===== config.mk =====
export PLATFORM = asap7
export DESIGN_NAME = picobello_mcast_unroller
export DESIGN_NICKNAME = d
export VERILOG_FILES = /design/src/rtl/picobello_mcast_unroller.sv
export SDC_FILE = /design/constraint.sdc
export NUM_CORES = 1
export LEC_CHECK = 0
export BUFFER_PORTS_ARGS = -buffer_cell BUFx2_ASAP7_75t_R
export CAP_MARGIN = 25
export CORE_UTILIZATION = 52
export CORNER = BC
export CTS_BUF_LIST = BUFx8_ASAP7_75t_R
export CTS_CLUSTER_SIZE = 25
export DETAILED_ROUTE_END_ITERATION = 16
export PLACE_DENSITY = 0.84
export RECOVER_POWER = 100
export SLEW_MARGIN = 40
export SYNTH_ARGS = -nofsm -noshare
export SYNTH_HDL_FRONTEND = slang
export SYNTH_SLANG_ARGS = --single-unit
export TNS_END_PERCENT = 5

===== constraint.sdc =====
# times in ps, capacitances in fF
create_clock -name clk_i -period 240 [get_ports clk_i]
set_input_delay 48 -clock clk_i [delete_from_list [all_inputs] [get_ports clk_i]]
set_output_delay 48 -clock clk_i [all_outputs]
set_load 2 [all_outputs]

===== src/rtl/picobello_mcast_unroller.sv =====
// Multicast-to-unicast expander: walks every X/Y coordinate combination left
// don't-care by the mask and issues one back-pressured unicast beat per destination.
module picobello_mcast_unroller #(
  parameter int unsigned AddrWidth    = 48,
  parameter int unsigned XOffset      = 20,
  parameter int unsigned XLen         = 3,
  parameter int unsigned YOffset      = 18,
  parameter int unsigned YLen         = 2,
  parameter int unsigned PayloadWidth = 8,
  localparam int unsigned IdxWidth    = XLen + YLen + 1
) (
  input  logic                    clk_i,
  input  logic                    rst_ni,
  input  logic                    in_valid_i,
  output logic                    in_ready_o,
  input  logic [AddrWidth-1:0]    in_addr_i,
  input  logic [AddrWidth-1:0]    in_mask_i,
  input  logic [PayloadWidth-1:0] in_payload_i,
  output logic                    out_valid_o,
  input  logic                    out_ready_i,
  output logic [AddrWidth-1:0]    out_addr_o,
  output logic [PayloadWidth-1:0] out_payload_o,
  output logic                    out_last_o,
  output logic [IdxWidth-1:0]     out_idx_o,
  output logic                    busy_o
);

  // Handshakes: a transfer happens on a rising edge where valid && ready; once
  // out_valid_o rises it stays high, with all out_* fields stable, until taken.

  function automatic logic [AddrWidth-1:0] field_mask();
    logic [AddrWidth-1:0] f;
    f = '0;
    for (int unsigned i = 0; i < AddrWidth; i++) begin
      if ((i >= XOffset && i < XOffset + XLen) || (i >= YOffset && i < YOffset + YLen)) begin
        f[i] = 1'b1;
      end
    end
    return f;
  endfunction

  localparam logic [AddrWidth-1:0] FieldMask = field_mask();

  typedef enum logic {
    IDLE,
    ISSUE
  } state_e;

  state_e                  state_q;
  logic [AddrWidth-1:0]    base_q;
  logic [AddrWidth-1:0]    mask_q;
  logic [AddrWidth-1:0]    cur_q;
  logic [AddrWidth-1:0]    cur_d;
  logic [IdxWidth-1:0]     idx_q;
  logic [PayloadWidth-1:0] payload_q;
  logic [AddrWidth-1:0]    in_mask_eff;
  logic                    issuing;
  logic                    last_beat;
  logic                    out_hs;
  logic                    accept;

  assign in_mask_eff = in_mask_i & FieldMask;
  assign issuing     = (state_q == ISSUE);
  assign last_beat   = issuing && (cur_q == mask_q);
  assign out_hs      = issuing && out_ready_i;
  assign in_ready_o  = !issuing || (out_hs && last_beat);
  assign accept      = in_valid_i && in_ready_o;

  // Forcing the non-mask bits to one makes the +1 carry ripple straight across
  // them, so only the don't-care bits count upward.
  assign cur_d = ((cur_q | ~mask_q) + AddrWidth'(1)) & mask_q;

  always_ff @(posedge clk_i or negedge rst_ni) begin
    if (!rst_ni) begin
      state_q   <= IDLE;
      base_q    <= '0;
      mask_q    <= '0;
      cur_q     <= '0;
      idx_q     <= '0;
      payload_q <= '0;
    end else if (accept) begin
      state_q   <= ISSUE;
      base_q    <= in_addr_i & ~in_mask_eff;
      mask_q    <= in_mask_eff;
      cur_q     <= '0;
      idx_q     <= '0;
      payload_q <= in_payload_i;
    end else if (out_hs) begin
      if (last_beat) begin
        state_q <= IDLE;
      end else begin
        cur_q <= cur_d;
        idx_q <= idx_q + IdxWidth'(1);
      end
    end
  end

  assign out_valid_o   = issuing;
  assign busy_o        = issuing;
  assign out_addr_o    = base_q | cur_q;
  assign out_payload_o = payload_q;
  assign out_last_o    = last_beat;
  assign out_idx_o     = idx_q;

endmodule


==> results of run 1 <==
==> synth_stat cells (all sizes together) <==
master     count
INV           80
AOI21          3
OR2            2
OA21           2
AO33           1
OR3            7
TIEHI          1
AO21          66
AND3           8
AO222          2
NOR2           3
AO221          1
AOI22          1
OA31           2
AO31           1
OA211         62
OA222          1
AOI211         2
BUF           73
AND2           9
NAND2         12
DFFASRHQN     73
OR4            3
AO32           2
OAI21          1
==> repair_timing <==
action | 4_1_cts | 5_1_grt
setup buffers | 8 | 2
pin swaps | 2 | 2
endpoints found under the setup margin | 2 | 37
resized for setup | 7 | 2
==> logic make-up after synthesis <==
logic type / Yosys count / share of synthesized area, %
buf+inv: 153 / 16.4
compound gates: 147 / 28.9
flops: 73 / 47.9
simple gates: 44 / 6.74
other cells: 1 / 0.0757
==> per-stage QoR <==
step,worst slack [ps],power (mW)
global route,-15.9,2.80
detailed placement,7.26,2.28
finish,-12.0,2.71
floorplan,0.776,2.07
global placement,10.3,2.25
CTS,-12.5,2.72
==> tightest hold or removal path, stage by stage <==
cell and delay [ps]:
BUFx2 13, INVx1 6, NAND2x1 6
==> registers in the layout, indices dropped and copies added, names as in the netlist <==
name	flops
out_idx_o	6
mask_q	5
cur_q	5
busy_o	1
out_payload_o	8
base_q	48
==> path summary, 6_finish.rpt <==
kind	cells after the start	from	slack (ps)	to
setup reg to reg	7	cur_q[18]	-7	base_q[23]
min in group asynchronous	1	rst_ni	21	base_q[15]
max in group asynchronous	2	rst_ni	147	base_q[20]
setup / recovery	6	cur_q[18]	-12	in_ready_o
hold / removal	3	in_valid_i	20	busy_o
hold reg to reg	2	cur_q[21]	56	cur_q[21]
==> cell type report <==
cell class                 count  area, sq um  share of cell area, %
sequential                    73         27.7                   38.5
multi-input combinational    191         20.6                   28.7
timing repair buffer         163         12.4                   17.2
inverter                      80         3.51                   4.89
tie                           73         3.19                   4.44
tap                           76         2.22                   3.08
clock buffer                  12         2.10                   2.92
clock inverter                 3        0.190                  0.264
==> cell usage in the layout, fill, tap and decap left out, types with 2 or more instances in the layout <==
cell type	count
AND2x2	9
TIEHIx1	73
AO21x2	58
NAND2x1	12
OR2x2	2
BUFx3	24
BUFx2	137
OR3x1	7
OA31x2	2
AO32x1	2
AOI21x1	3
NOR2x1	3
BUFx8	12
AND3x1	8
INVx1	80
DFFASRHQNx1	73
AO222x2	2
OA21x2	2
INVx2	2
AO21x1	8
BUFx6f	2
AOI211x1	2
OR4x1	2
OA211x2	62
==> power by group <==
part	switching [mW]	leakage (nW)	internal, mW
Clock	0.162	1.94	0.229
Sequential	0.0848	8.16	0.718
Combinational	0.688	23.3	0.826
==> layer usage <==
layer,global-route usage (%),share of wire [%],vias up
M3,18.5,49,379
M6,0,0,0
M5,3.66,5.7,0
M4,3.30,12,88
M7,0,0,-
M2,21.2,34,2339
M1,-,-,1629
==> results.md, run 1 <==
## CTS
• 0 — hold_buf cts
• 2 — CTS max path bufs
• 3 — maximum level of the CTS H-tree
• 40 ps — Clock Latency Late Sink
• BUFx8 — cell at the root of the clock tree
• 9 — number of clock buffers inserted by TritonCTS
• 73 — clk sink count
• built — TritonCTS clock tree
• 12 ps — clock-pin transition on the worst setup and hold timing paths

## Global route
• 1980 um — wire length of the first global-routing pass
• 9.47% — combined global-route utilization of all metal layers
• 0 — total congestion overflow after global routing
• 4179 — number of global-route vias before repair
• 50 — largest net degree at the start of global routing

## Floorplan
• 53.8% — initial cell density of the core
• 107 sq um — placeable core area
• 12.5 um — width of the die
• 157 sq um — Die Footprint
• 38 — number of cell rows
• 12.5 um — height of the die
• 174 — number of top-level pins

## Logic synthesis
• DFFASRHQNx1 (48%), OA211x2 (13%), AO21x2 (10%), BUFx2 (8.1%), INVx1 (6.1%) — top area cells in the synthesized netlist
• 73 — register bit total from synthesis
• 28 — count of cell types in the netlist
• 57.8 sq um — cell area after technology mapping
• DFFASRHQNx1 — cell taking the most area after synthesis
• 418 — Post-Syn Instances
• 47.9% — sequential share of the synthesized area
• 1 — Synthesis Warnings
• 0.138 sq um — Post-Synthesis Mean Instance Area
• 47.9% — area fraction of the dominant cell type after synthesis

## Critical path
• INVx1 > AO222x2 > OR4x2 > INVx2 > AO21x2 > BUFx3 — cell chain of the critical path
• 204 ps — arrival time of the worst setup path
• reg -> out — worst setup path class
• 50 ps — CP max stage delay
• DFFASRHQNx1 — Slowest cell on crit path
• primary output — CP Capture Type
• flip-flops — kind of cell with the highest combined delay on the critical path
• 192 ps — required time at the endpoint of the critical path
• flop — kind of start point of the critical path
• 3 — Buffers & Inverters on Critical Path
• 4 — critical path fanouts, max

## Cells and area
• 0 — antenna diode count
• 66.9% — fraction of the core area covered by cells at the end of the flow
• 24.5% — area delta synth->final
• 53.6% — ratio of cells with drive above 1 in the final layout
• 71.9 sq um — design area
• 671 — fin cells
• 699 — post-layout net count
• 583 — total of fill cells in the finished design

## Route
• 0 — Detail Route Antenna Nets
• 0 — total DRC errors in the routed layout
• 414 um — M2 Wirelength
• 4 — drt first pass iters
• 4435 — number of vias in the routed layout
• 6.61 — vias per std cell
• 1.83 um — detailed-route wire length per cell
• 160 — DRC violation total after the first TritonRoute iteration
• 1230 um — Routed Wire Length
• 144 um — total M4 wirelength after detailed routing
• 600 um — total length of routed M3 wires

## Timing
• 102 ps — actual slew at the worst max-slew pin
• 2.52 ps — clock tree skew after final layout
• true — setup repair after global routing missed its margin
• 252 ps — minimum clock period
• 0 — number of failing hold endpoints at the final stage
• 3970 MHz — peak clock frequency supported by timing
• -12.0 ps — post-route worst setup slack
• 20.4 ps — Hold Worst Slack
• 68.2% — remaining max-slew budget at the tightest pin
• 0 — total count of max-transition violations in the final report
• 25 — endpoints failing setup
• 105% — fin crit share
• -123 ps — Total Negative Setup Slacks

## Flow run
• 0 — maxcap violations

## Placement
• 891 um — final HPWL from detailed placement
• 130 — port bufs
• 0.550 — final weighted congestion of routability-driven global placement
• 68.8 sq um — placed standard-cell area
• 646 — number of placed cells counting well taps

## Status
• setup timing — violated checks
• finished, violations left — outcome

## Pwr
• 0.0124 V — worst supply voltage drop on vdd
• 37700 mW/mm^2 — Pwr Density
• 33.4 nW — cell leakage power

## Worst hold path
• in -> reg — worst min-delay path category

Note: power is estimated with default switching activity, not from simulation.
==> run 2: changes to the inputs <==
--- a/config.mk
+++ b/config.mk
@@ -12,6 +12,7 @@
 export CTS_BUF_LIST = BUFx8_ASAP7_75t_R
 export CTS_CLUSTER_SIZE = 25
 export DETAILED_ROUTE_END_ITERATION = 16
+export GPL_TIMING_DRIVEN = 0
 export PLACE_DENSITY = 0.84
 export RECOVER_POWER = 100
 export SLEW_MARGIN = 40
==> run 2 against run 1 <==
  * The flow still finishes with violations (setup timing)
  * Largest power group unchanged
  * Critical path type unchanged
  * First-iteration DRC count shrank 13%
  * Sequential share of layout area shrank 2.3 points
  * Highest routed layer unchanged
  * Largest cell class unchanged
  * Clock power is essentially flat
  * Via count grew 6.0%
==> results.md, run 2 (synthesized netlist as in run 1, its figures left out) <==
## Status
• finished, violations left — outcome
• setup timing — violated checks

## Timing
• 107% — fin crit share
• 2.57 ps — clock tree skew after final layout
• 0 — number of failing hold endpoints at the final stage
• 258 ps — minimum clock period
• 3880 MHz — peak clock frequency supported by timing
• 2 — endpoints failing setup
• 58.8% — remaining max-slew budget at the tightest pin
• true — setup repair after global routing missed its margin
• 0 — total count of max-transition violations in the final report
• 132 ps — actual slew at the worst max-slew pin
• -17.9 ps — post-route worst setup slack

## Pwr
• 37800 mW/mm^2 — Pwr Density
• 0.0135 V — worst supply voltage drop on vdd
• 2.89 mW — power consumption
• 37.1 nW — cell leakage power

## Cells and area
• 756 — post-layout net count
• 76.6 sq um — design area
• 71.2% — fraction of the core area covered by cells at the end of the flow
• 48 — max FFs per register
• BUFx2 (195), INVx1 (77), DFFASRHQNx1 (73), TIEHIx1 (73), OA211x2 (62) — commonest non-fill, non-tap cells in the layout
• 58.0% — ratio of cells with drive above 1 in the final layout
• 729 — fin cells
• BUFx2 — most common cell after layout, fill and taps aside
• 0 — antenna diode count
• 32.5% — area delta synth->final
• base_q — largest reg by FF count
• 571 — total of fill cells in the finished design

## Worst hold path
• in -> reg — worst min-delay path category

## Floorplan
• 107 sq um — placeable core area
• 174 — number of top-level pins
• 12.5 um — height of the die
• 38 — number of cell rows
• 12.5 um — width of the die
• 53.8% — initial cell density of the core
• 157 sq um — Die Footprint

## Critical path
• BUFx3 > AO222x2 > OR4x1 > INVx4 > AO21x2 > BUFx3 — cell chain of the critical path
• reg -> out — worst setup path class
• 3 — Buffers & Inverters on Critical Path
• BUFx3 — Top cell by count, worst path
• primary output — CP Capture Type
• flip-flops — kind of cell with the highest combined delay on the critical path
• 210 ps — arrival time of the worst setup path
• flop — kind of start point of the critical path
• 48 ps — CP max stage delay
• 192 ps — required time at the endpoint of the critical path
• 4 — critical path fanouts, max
• DFFASRHQNx1 — Slowest cell on crit path

## Global route
• 4552 — number of global-route vias before repair
• 38 — largest net degree at the start of global routing
• 0 — total congestion overflow after global routing
• 10.3% — combined global-route utilization of all metal layers
• 2150 um — wire length of the first global-routing pass

## Route
• 1320 um — Routed Wire Length
• 6.45 — vias per std cell
• 643 um — total length of routed M3 wires
• 4 — drt first pass iters
• 0 — Detail Route Antenna Nets
• 1.81 um — detailed-route wire length per cell
• 140 — DRC violation total after the first TritonRoute iteration
• 148 um — total M4 wirelength after detailed routing
• 0 — total DRC errors in the routed layout
• 4699 — number of vias in the routed layout
• M5 — highest routed metal layer
• 453 um — M2 Wirelength

## CTS
• 0 — hold_buf cts
• 3 — maximum level of the CTS H-tree
• 9 — number of clock buffers inserted by TritonCTS
• built — TritonCTS clock tree
• 2 — CTS max path bufs
• 13 ps — clock-pin transition on the worst setup and hold timing paths
• BUFx8 — cell at the root of the clock tree
• 41 ps — Clock Latency Late Sink
• 73 — clk sink count

## Placement
• 73.3 sq um — placed standard-cell area
• 0.546 — final weighted congestion of routability-driven global placement
• 130 — port bufs
• 983 um — final HPWL from detailed placement
• 698 — number of placed cells counting well taps

## Flow run
• 0 — maxcap violations

[run 2: routing by layer]
metal	vias to the layer above	track usage [%]
M7	-	0
M2	2483	22.8
M1	1744	-
M3	379	20.1
M5	0	4.40
M6	0	0
M4	93	3.62
[run 2: power breakdown]
| group | leakage (nW) | switching [mW] | internal, mW |
|---|---|---|---|
| registers | 8.16 | 0.0906 | 0.718 |
| logic | 27.0 | 0.733 | 0.958 |
| clock network | 1.92 | 0.177 | 0.216 |
| total | 37.1 | 1.00 | 1.89 |
[run 2: final cells by class]
| type | count | area, sq um | area share [%] |
|---|---|---|---|
| Sequential cell | 73 | 27.7 | 36.1 |
| Multi-Input combinational cell | 191 | 20.6 | 26.9 |
| Timing Repair Buffer | 149 | 11.3 | 14.8 |
| Clock inverter | 5 | 0.365 | 0.476 |
| Clock buffer | 11 | 1.92 | 2.51 |
| Buffer | 71 | 5.69 | 7.43 |
| Inverter | 80 | 3.59 | 4.68 |
| Tie cell | 73 | 3.19 | 4.17 |
| Tap cell | 76 | 2.22 | 2.89 |
[run 2: final timing paths]
check,startpoint,end,slack (ps),depth (start not counted)
hold / removal,in_payload_i[2],out_payload_o[2],20,2
min in group asynchronous,rst_ni,base_q[14],37,2
setup reg to reg,mask_q[18],out_payload_o[0],0.8,8
setup / recovery,mask_q[18],in_ready_o,-18,6
max in group asynchronous,rst_ni,out_idx_o[2],100,3
hold reg to reg,out_idx_o[4],out_idx_o[4],57,2
[run 2: timing repair]
item	CTS	global route
setup endpoints to repair	59	70
pin swaps	3	5
setup buffers	14	3
resized for setup	10	0
[run 2: metrics by stage]
stage / TNS (ps) / setup slack, ps / hold WS (ps)
global route: -72.2 / -23.2 / 19.0
floorplan: 0 / 0.776 / 31.1
detailed placement: -377 / -22.8 / 57.2
global placement: -264 / -20.4 / 55.9
CTS: -935 / -33.3 / 16.0
finish: -33.5 / -17.9 / 20.0
[run 2: worst reg2reg max path, delay by kind of cell (launching register included)]
| kind | cells | stage delay [ps] |
|---|---|---|
| AOI/OAI and AO/OA | 3 | 62 |
| buffers and inverters | 4 | 82 |
| and+or+nand+nor | 1 | 33 |
| DFF | 1 | 48 |
==> run 3: changes to the inputs <==
--- a/config.mk
+++ b/config.mk
@@ -7,6 +7,7 @@
 export LEC_CHECK = 0
 export BUFFER_PORTS_ARGS = -buffer_cell BUFx2_ASAP7_75t_R
 export CAP_MARGIN = 25
+export CORE_ASPECT_RATIO = 1.25
 export CORE_UTILIZATION = 52
 export CORNER = BC
 export CTS_BUF_LIST = BUFx8_ASAP7_75t_R
@@ -15,6 +16,7 @@
 export GPL_TIMING_DRIVEN = 0
 export PLACE_DENSITY = 0.84
 export RECOVER_POWER = 100
+export SETUP_SLACK_MARGIN = 50.0
 export SLEW_MARGIN = 40
 export SYNTH_ARGS = -nofsm -noshare
 export SYNTH_HDL_FRONTEND = slang
==> run 3 against run 2 <==
  * Flip-flop and latch count unchanged
  * Clock power decreased by 5.3%
  * Die area increased by 0.16%
  * Largest cell class unchanged
  * The flow still finishes with violations (setup timing)
  * Total power increased by 4.1%
  * Critical path type unchanged
==> results.md, run 3 (synthesized netlist as in run 1, its figures left out) <==
## Critical path
• reg -> out — worst setup path class
• primary output — CP Capture Type
• 4 — critical path fanouts, max
• BUFx6f > AO222x2 > OR4x1 > BUFx6f > INVx4 > BUFx6f > AO21x2 > BUFx3 — cell chain of the critical path
• base_q[46] — worst r2r dst
• 11 — logic depth of the worst register-to-register path
• 224 ps — arrival time of the worst setup path
• DFFASRHQNx1 — Slowest cell on crit path
• cur_q[18] — startpoint of the lowest-slack register-to-register path
• buffers and inverters — kind of cell with the highest combined delay on the critical path
• in_ready_o — timing endpoint of the critical path
• 192 ps — required time at the endpoint of the critical path
• -17 ps — r2r setup slk
• 44 ps — CP max stage delay
• flop — kind of start point of the critical path
• 8 — total stage count of the critical path
• BUFx6f — Top cell by count, worst path
• cur_q[18] — launching instance or port of the critical path
• 5 — Buffers & Inverters on Critical Path

## Floorplan
• 174 — number of top-level pins
• 11.4 um — width of the die
• 109 sq um — placeable core area
• 53.0% — initial cell density of the core
• 43 — number of cell rows
• 158 sq um — Die Footprint
• 13.8 um — height of the die

## CTS
• built — TritonCTS clock tree
• 73 — clk sink count
• 2 — CTS max path bufs
• 3 — maximum level of the CTS H-tree
• 9 — number of clock buffers inserted by TritonCTS
• 12 ps — clock-pin transition on the worst setup and hold timing paths
• 41 ps — Clock Latency Late Sink
• BUFx8 — cell at the root of the clock tree

## Pwr
• 27.0% — power share of the sequential group
• 12.4% — clock network power share
• 38200 mW/mm^2 — Pwr Density
• 39.8 nW — cell leakage power
• 60.6% — combinational share of power
• 1.02 mW — power dissipated by switching net loads
• 1.99 mW — design internal power
• 0.0167 V — worst supply voltage drop on vdd
• 33.9% — Net Sw Frac

## Timing
• 0 — number of failing hold endpoints at the final stage
• 3670 MHz — peak clock frequency supported by timing
• 113% — fin crit share
• 0 — total count of max-transition violations in the final report
• 65 — endpoints failing setup
• 96.7 ps — actual slew at the worst max-slew pin
• -657 ps — Total Negative Setup Slacks
• 272 ps — minimum clock period
• 69.8% — remaining max-slew budget at the tightest pin
• -32.4 ps — post-route worst setup slack
• true — setup repair after global routing missed its margin
• 2.85 ps — clock tree skew after final layout

## Flow run
• 0 — maxcap violations

## Global route
• 26 — largest net degree at the start of global routing
• 4576 — number of global-route vias before repair
• 10.5% — combined global-route utilization of all metal layers
• 2190 um — wire length of the first global-routing pass
• 0 — total congestion overflow after global routing

## Route
• 0 — total DRC errors in the routed layout
• 1370 um — Routed Wire Length
• 132 — DRC violation total after the first TritonRoute iteration
• 1.82 um — detailed-route wire length per cell
• 6.43 — vias per std cell
• 0 — Detail Route Antenna Nets
• 5 — drt first pass iters
• 4830 — number of vias in the routed layout

## Placement
• 980 um — final HPWL from detailed placement
• 130 — port bufs
• 0.575 — final weighted congestion of routability-driven global placement

## Cells and area
• 72.2% — fraction of the core area covered by cells at the end of the flow
• BUFx2 (189), INVx1 (78), DFFASRHQNx1 (73), TIEHIx1 (73), OA211x2 (62) — commonest non-fill, non-tap cells in the layout
• 58.8% — ratio of cells with drive above 1 in the final layout
• 768 — post-layout net count
• BUFx2 — most common cell after layout, fill and taps aside
• base_q — largest reg by FF count
• 48 — max FFs per register
• 36.3% — area delta synth->final
• 0 — antenna diode count

## Worst hold path
• in -> async — worst min-delay path category

## Status
• finished, violations left — outcome
• setup timing — violated checks

## run 3: changes by cell type in the layout (fill, tap and decap cells not counted), sizes merged
cell  change
BUF      +12
## run 3: power groups by stage
stage,sequential (mW),combinational [mW],clock (mW)
3_3_place_gp,0.825,1.59,0
5_1_grt,0.822,1.90,0.393
2_1_floorplan,0.813,1.27,0
6_report,0.812,1.83,0.373
4_1_cts,0.810,1.75,0.378
3_5_place_dp,0.828,1.62,0
## run 3: how the worst min path moves through the flow
stage	cells after the start	end	slack (ps)
3_5_place_dp	1	base_q[35]	55
2_1_floorplan	0	base_q[0]	31
4_1_cts	1	base_q[35]	13
6_report	1	base_q[24]	18
3_3_place_gp	2	out_idx_o[4]	55
5_1_grt	1	base_q[36]	19
## run 3: per-stage QoR
step	hold WS, ps	total power, mW	instances	cell area [sq um]	worst slack, ps
after CTS	13.4	2.93	744	78.0	-27.8
final	17.7	3.01	751	78.8	-32.4
after global routing	18.5	3.11	751	78.8	-39.1
after floorplan	31.1	2.08	490	61.0	15.8
after global placement	55.2	2.42	706	73.0	-4.12
after detailed placement	55.2	2.45	708	73.7	-4.77
## run 3: final cells by class
| class | instances | area (sq um) |
|---|---|---|
| flip-flops and latches | 73 | 27.7 |
| well taps | 86 | 2.51 |
| fillers | 573 | 30.3 |
| tie cells | 73 | 3.19 |
| clock buffers | 11 | 1.92 |
| multi-input cells | 191 | 20.7 |
| plain buffers | 73 | 6.14 |
| inverters | 80 | 3.59 |
| clock inverters | 5 | 0.262 |
| repair buffers | 159 | 12.7 |
## run 3: routing by layer
metal,wire (um),GRT usage (%)
M2,478,23.5
M3,648,20.4
M4,182,4.30
M5,58,3.71
M6,0,0
M7,0,0
## run 3: what timing repair did
item | in CTS | in global routing
setup endpoints to repair | 76 | 79
pin swaps | 4 | 18
hold buffers | 0 | 0
setup buffers | 20 | 7
resized for setup | 15 | 16
gates cloned | 0 | 0
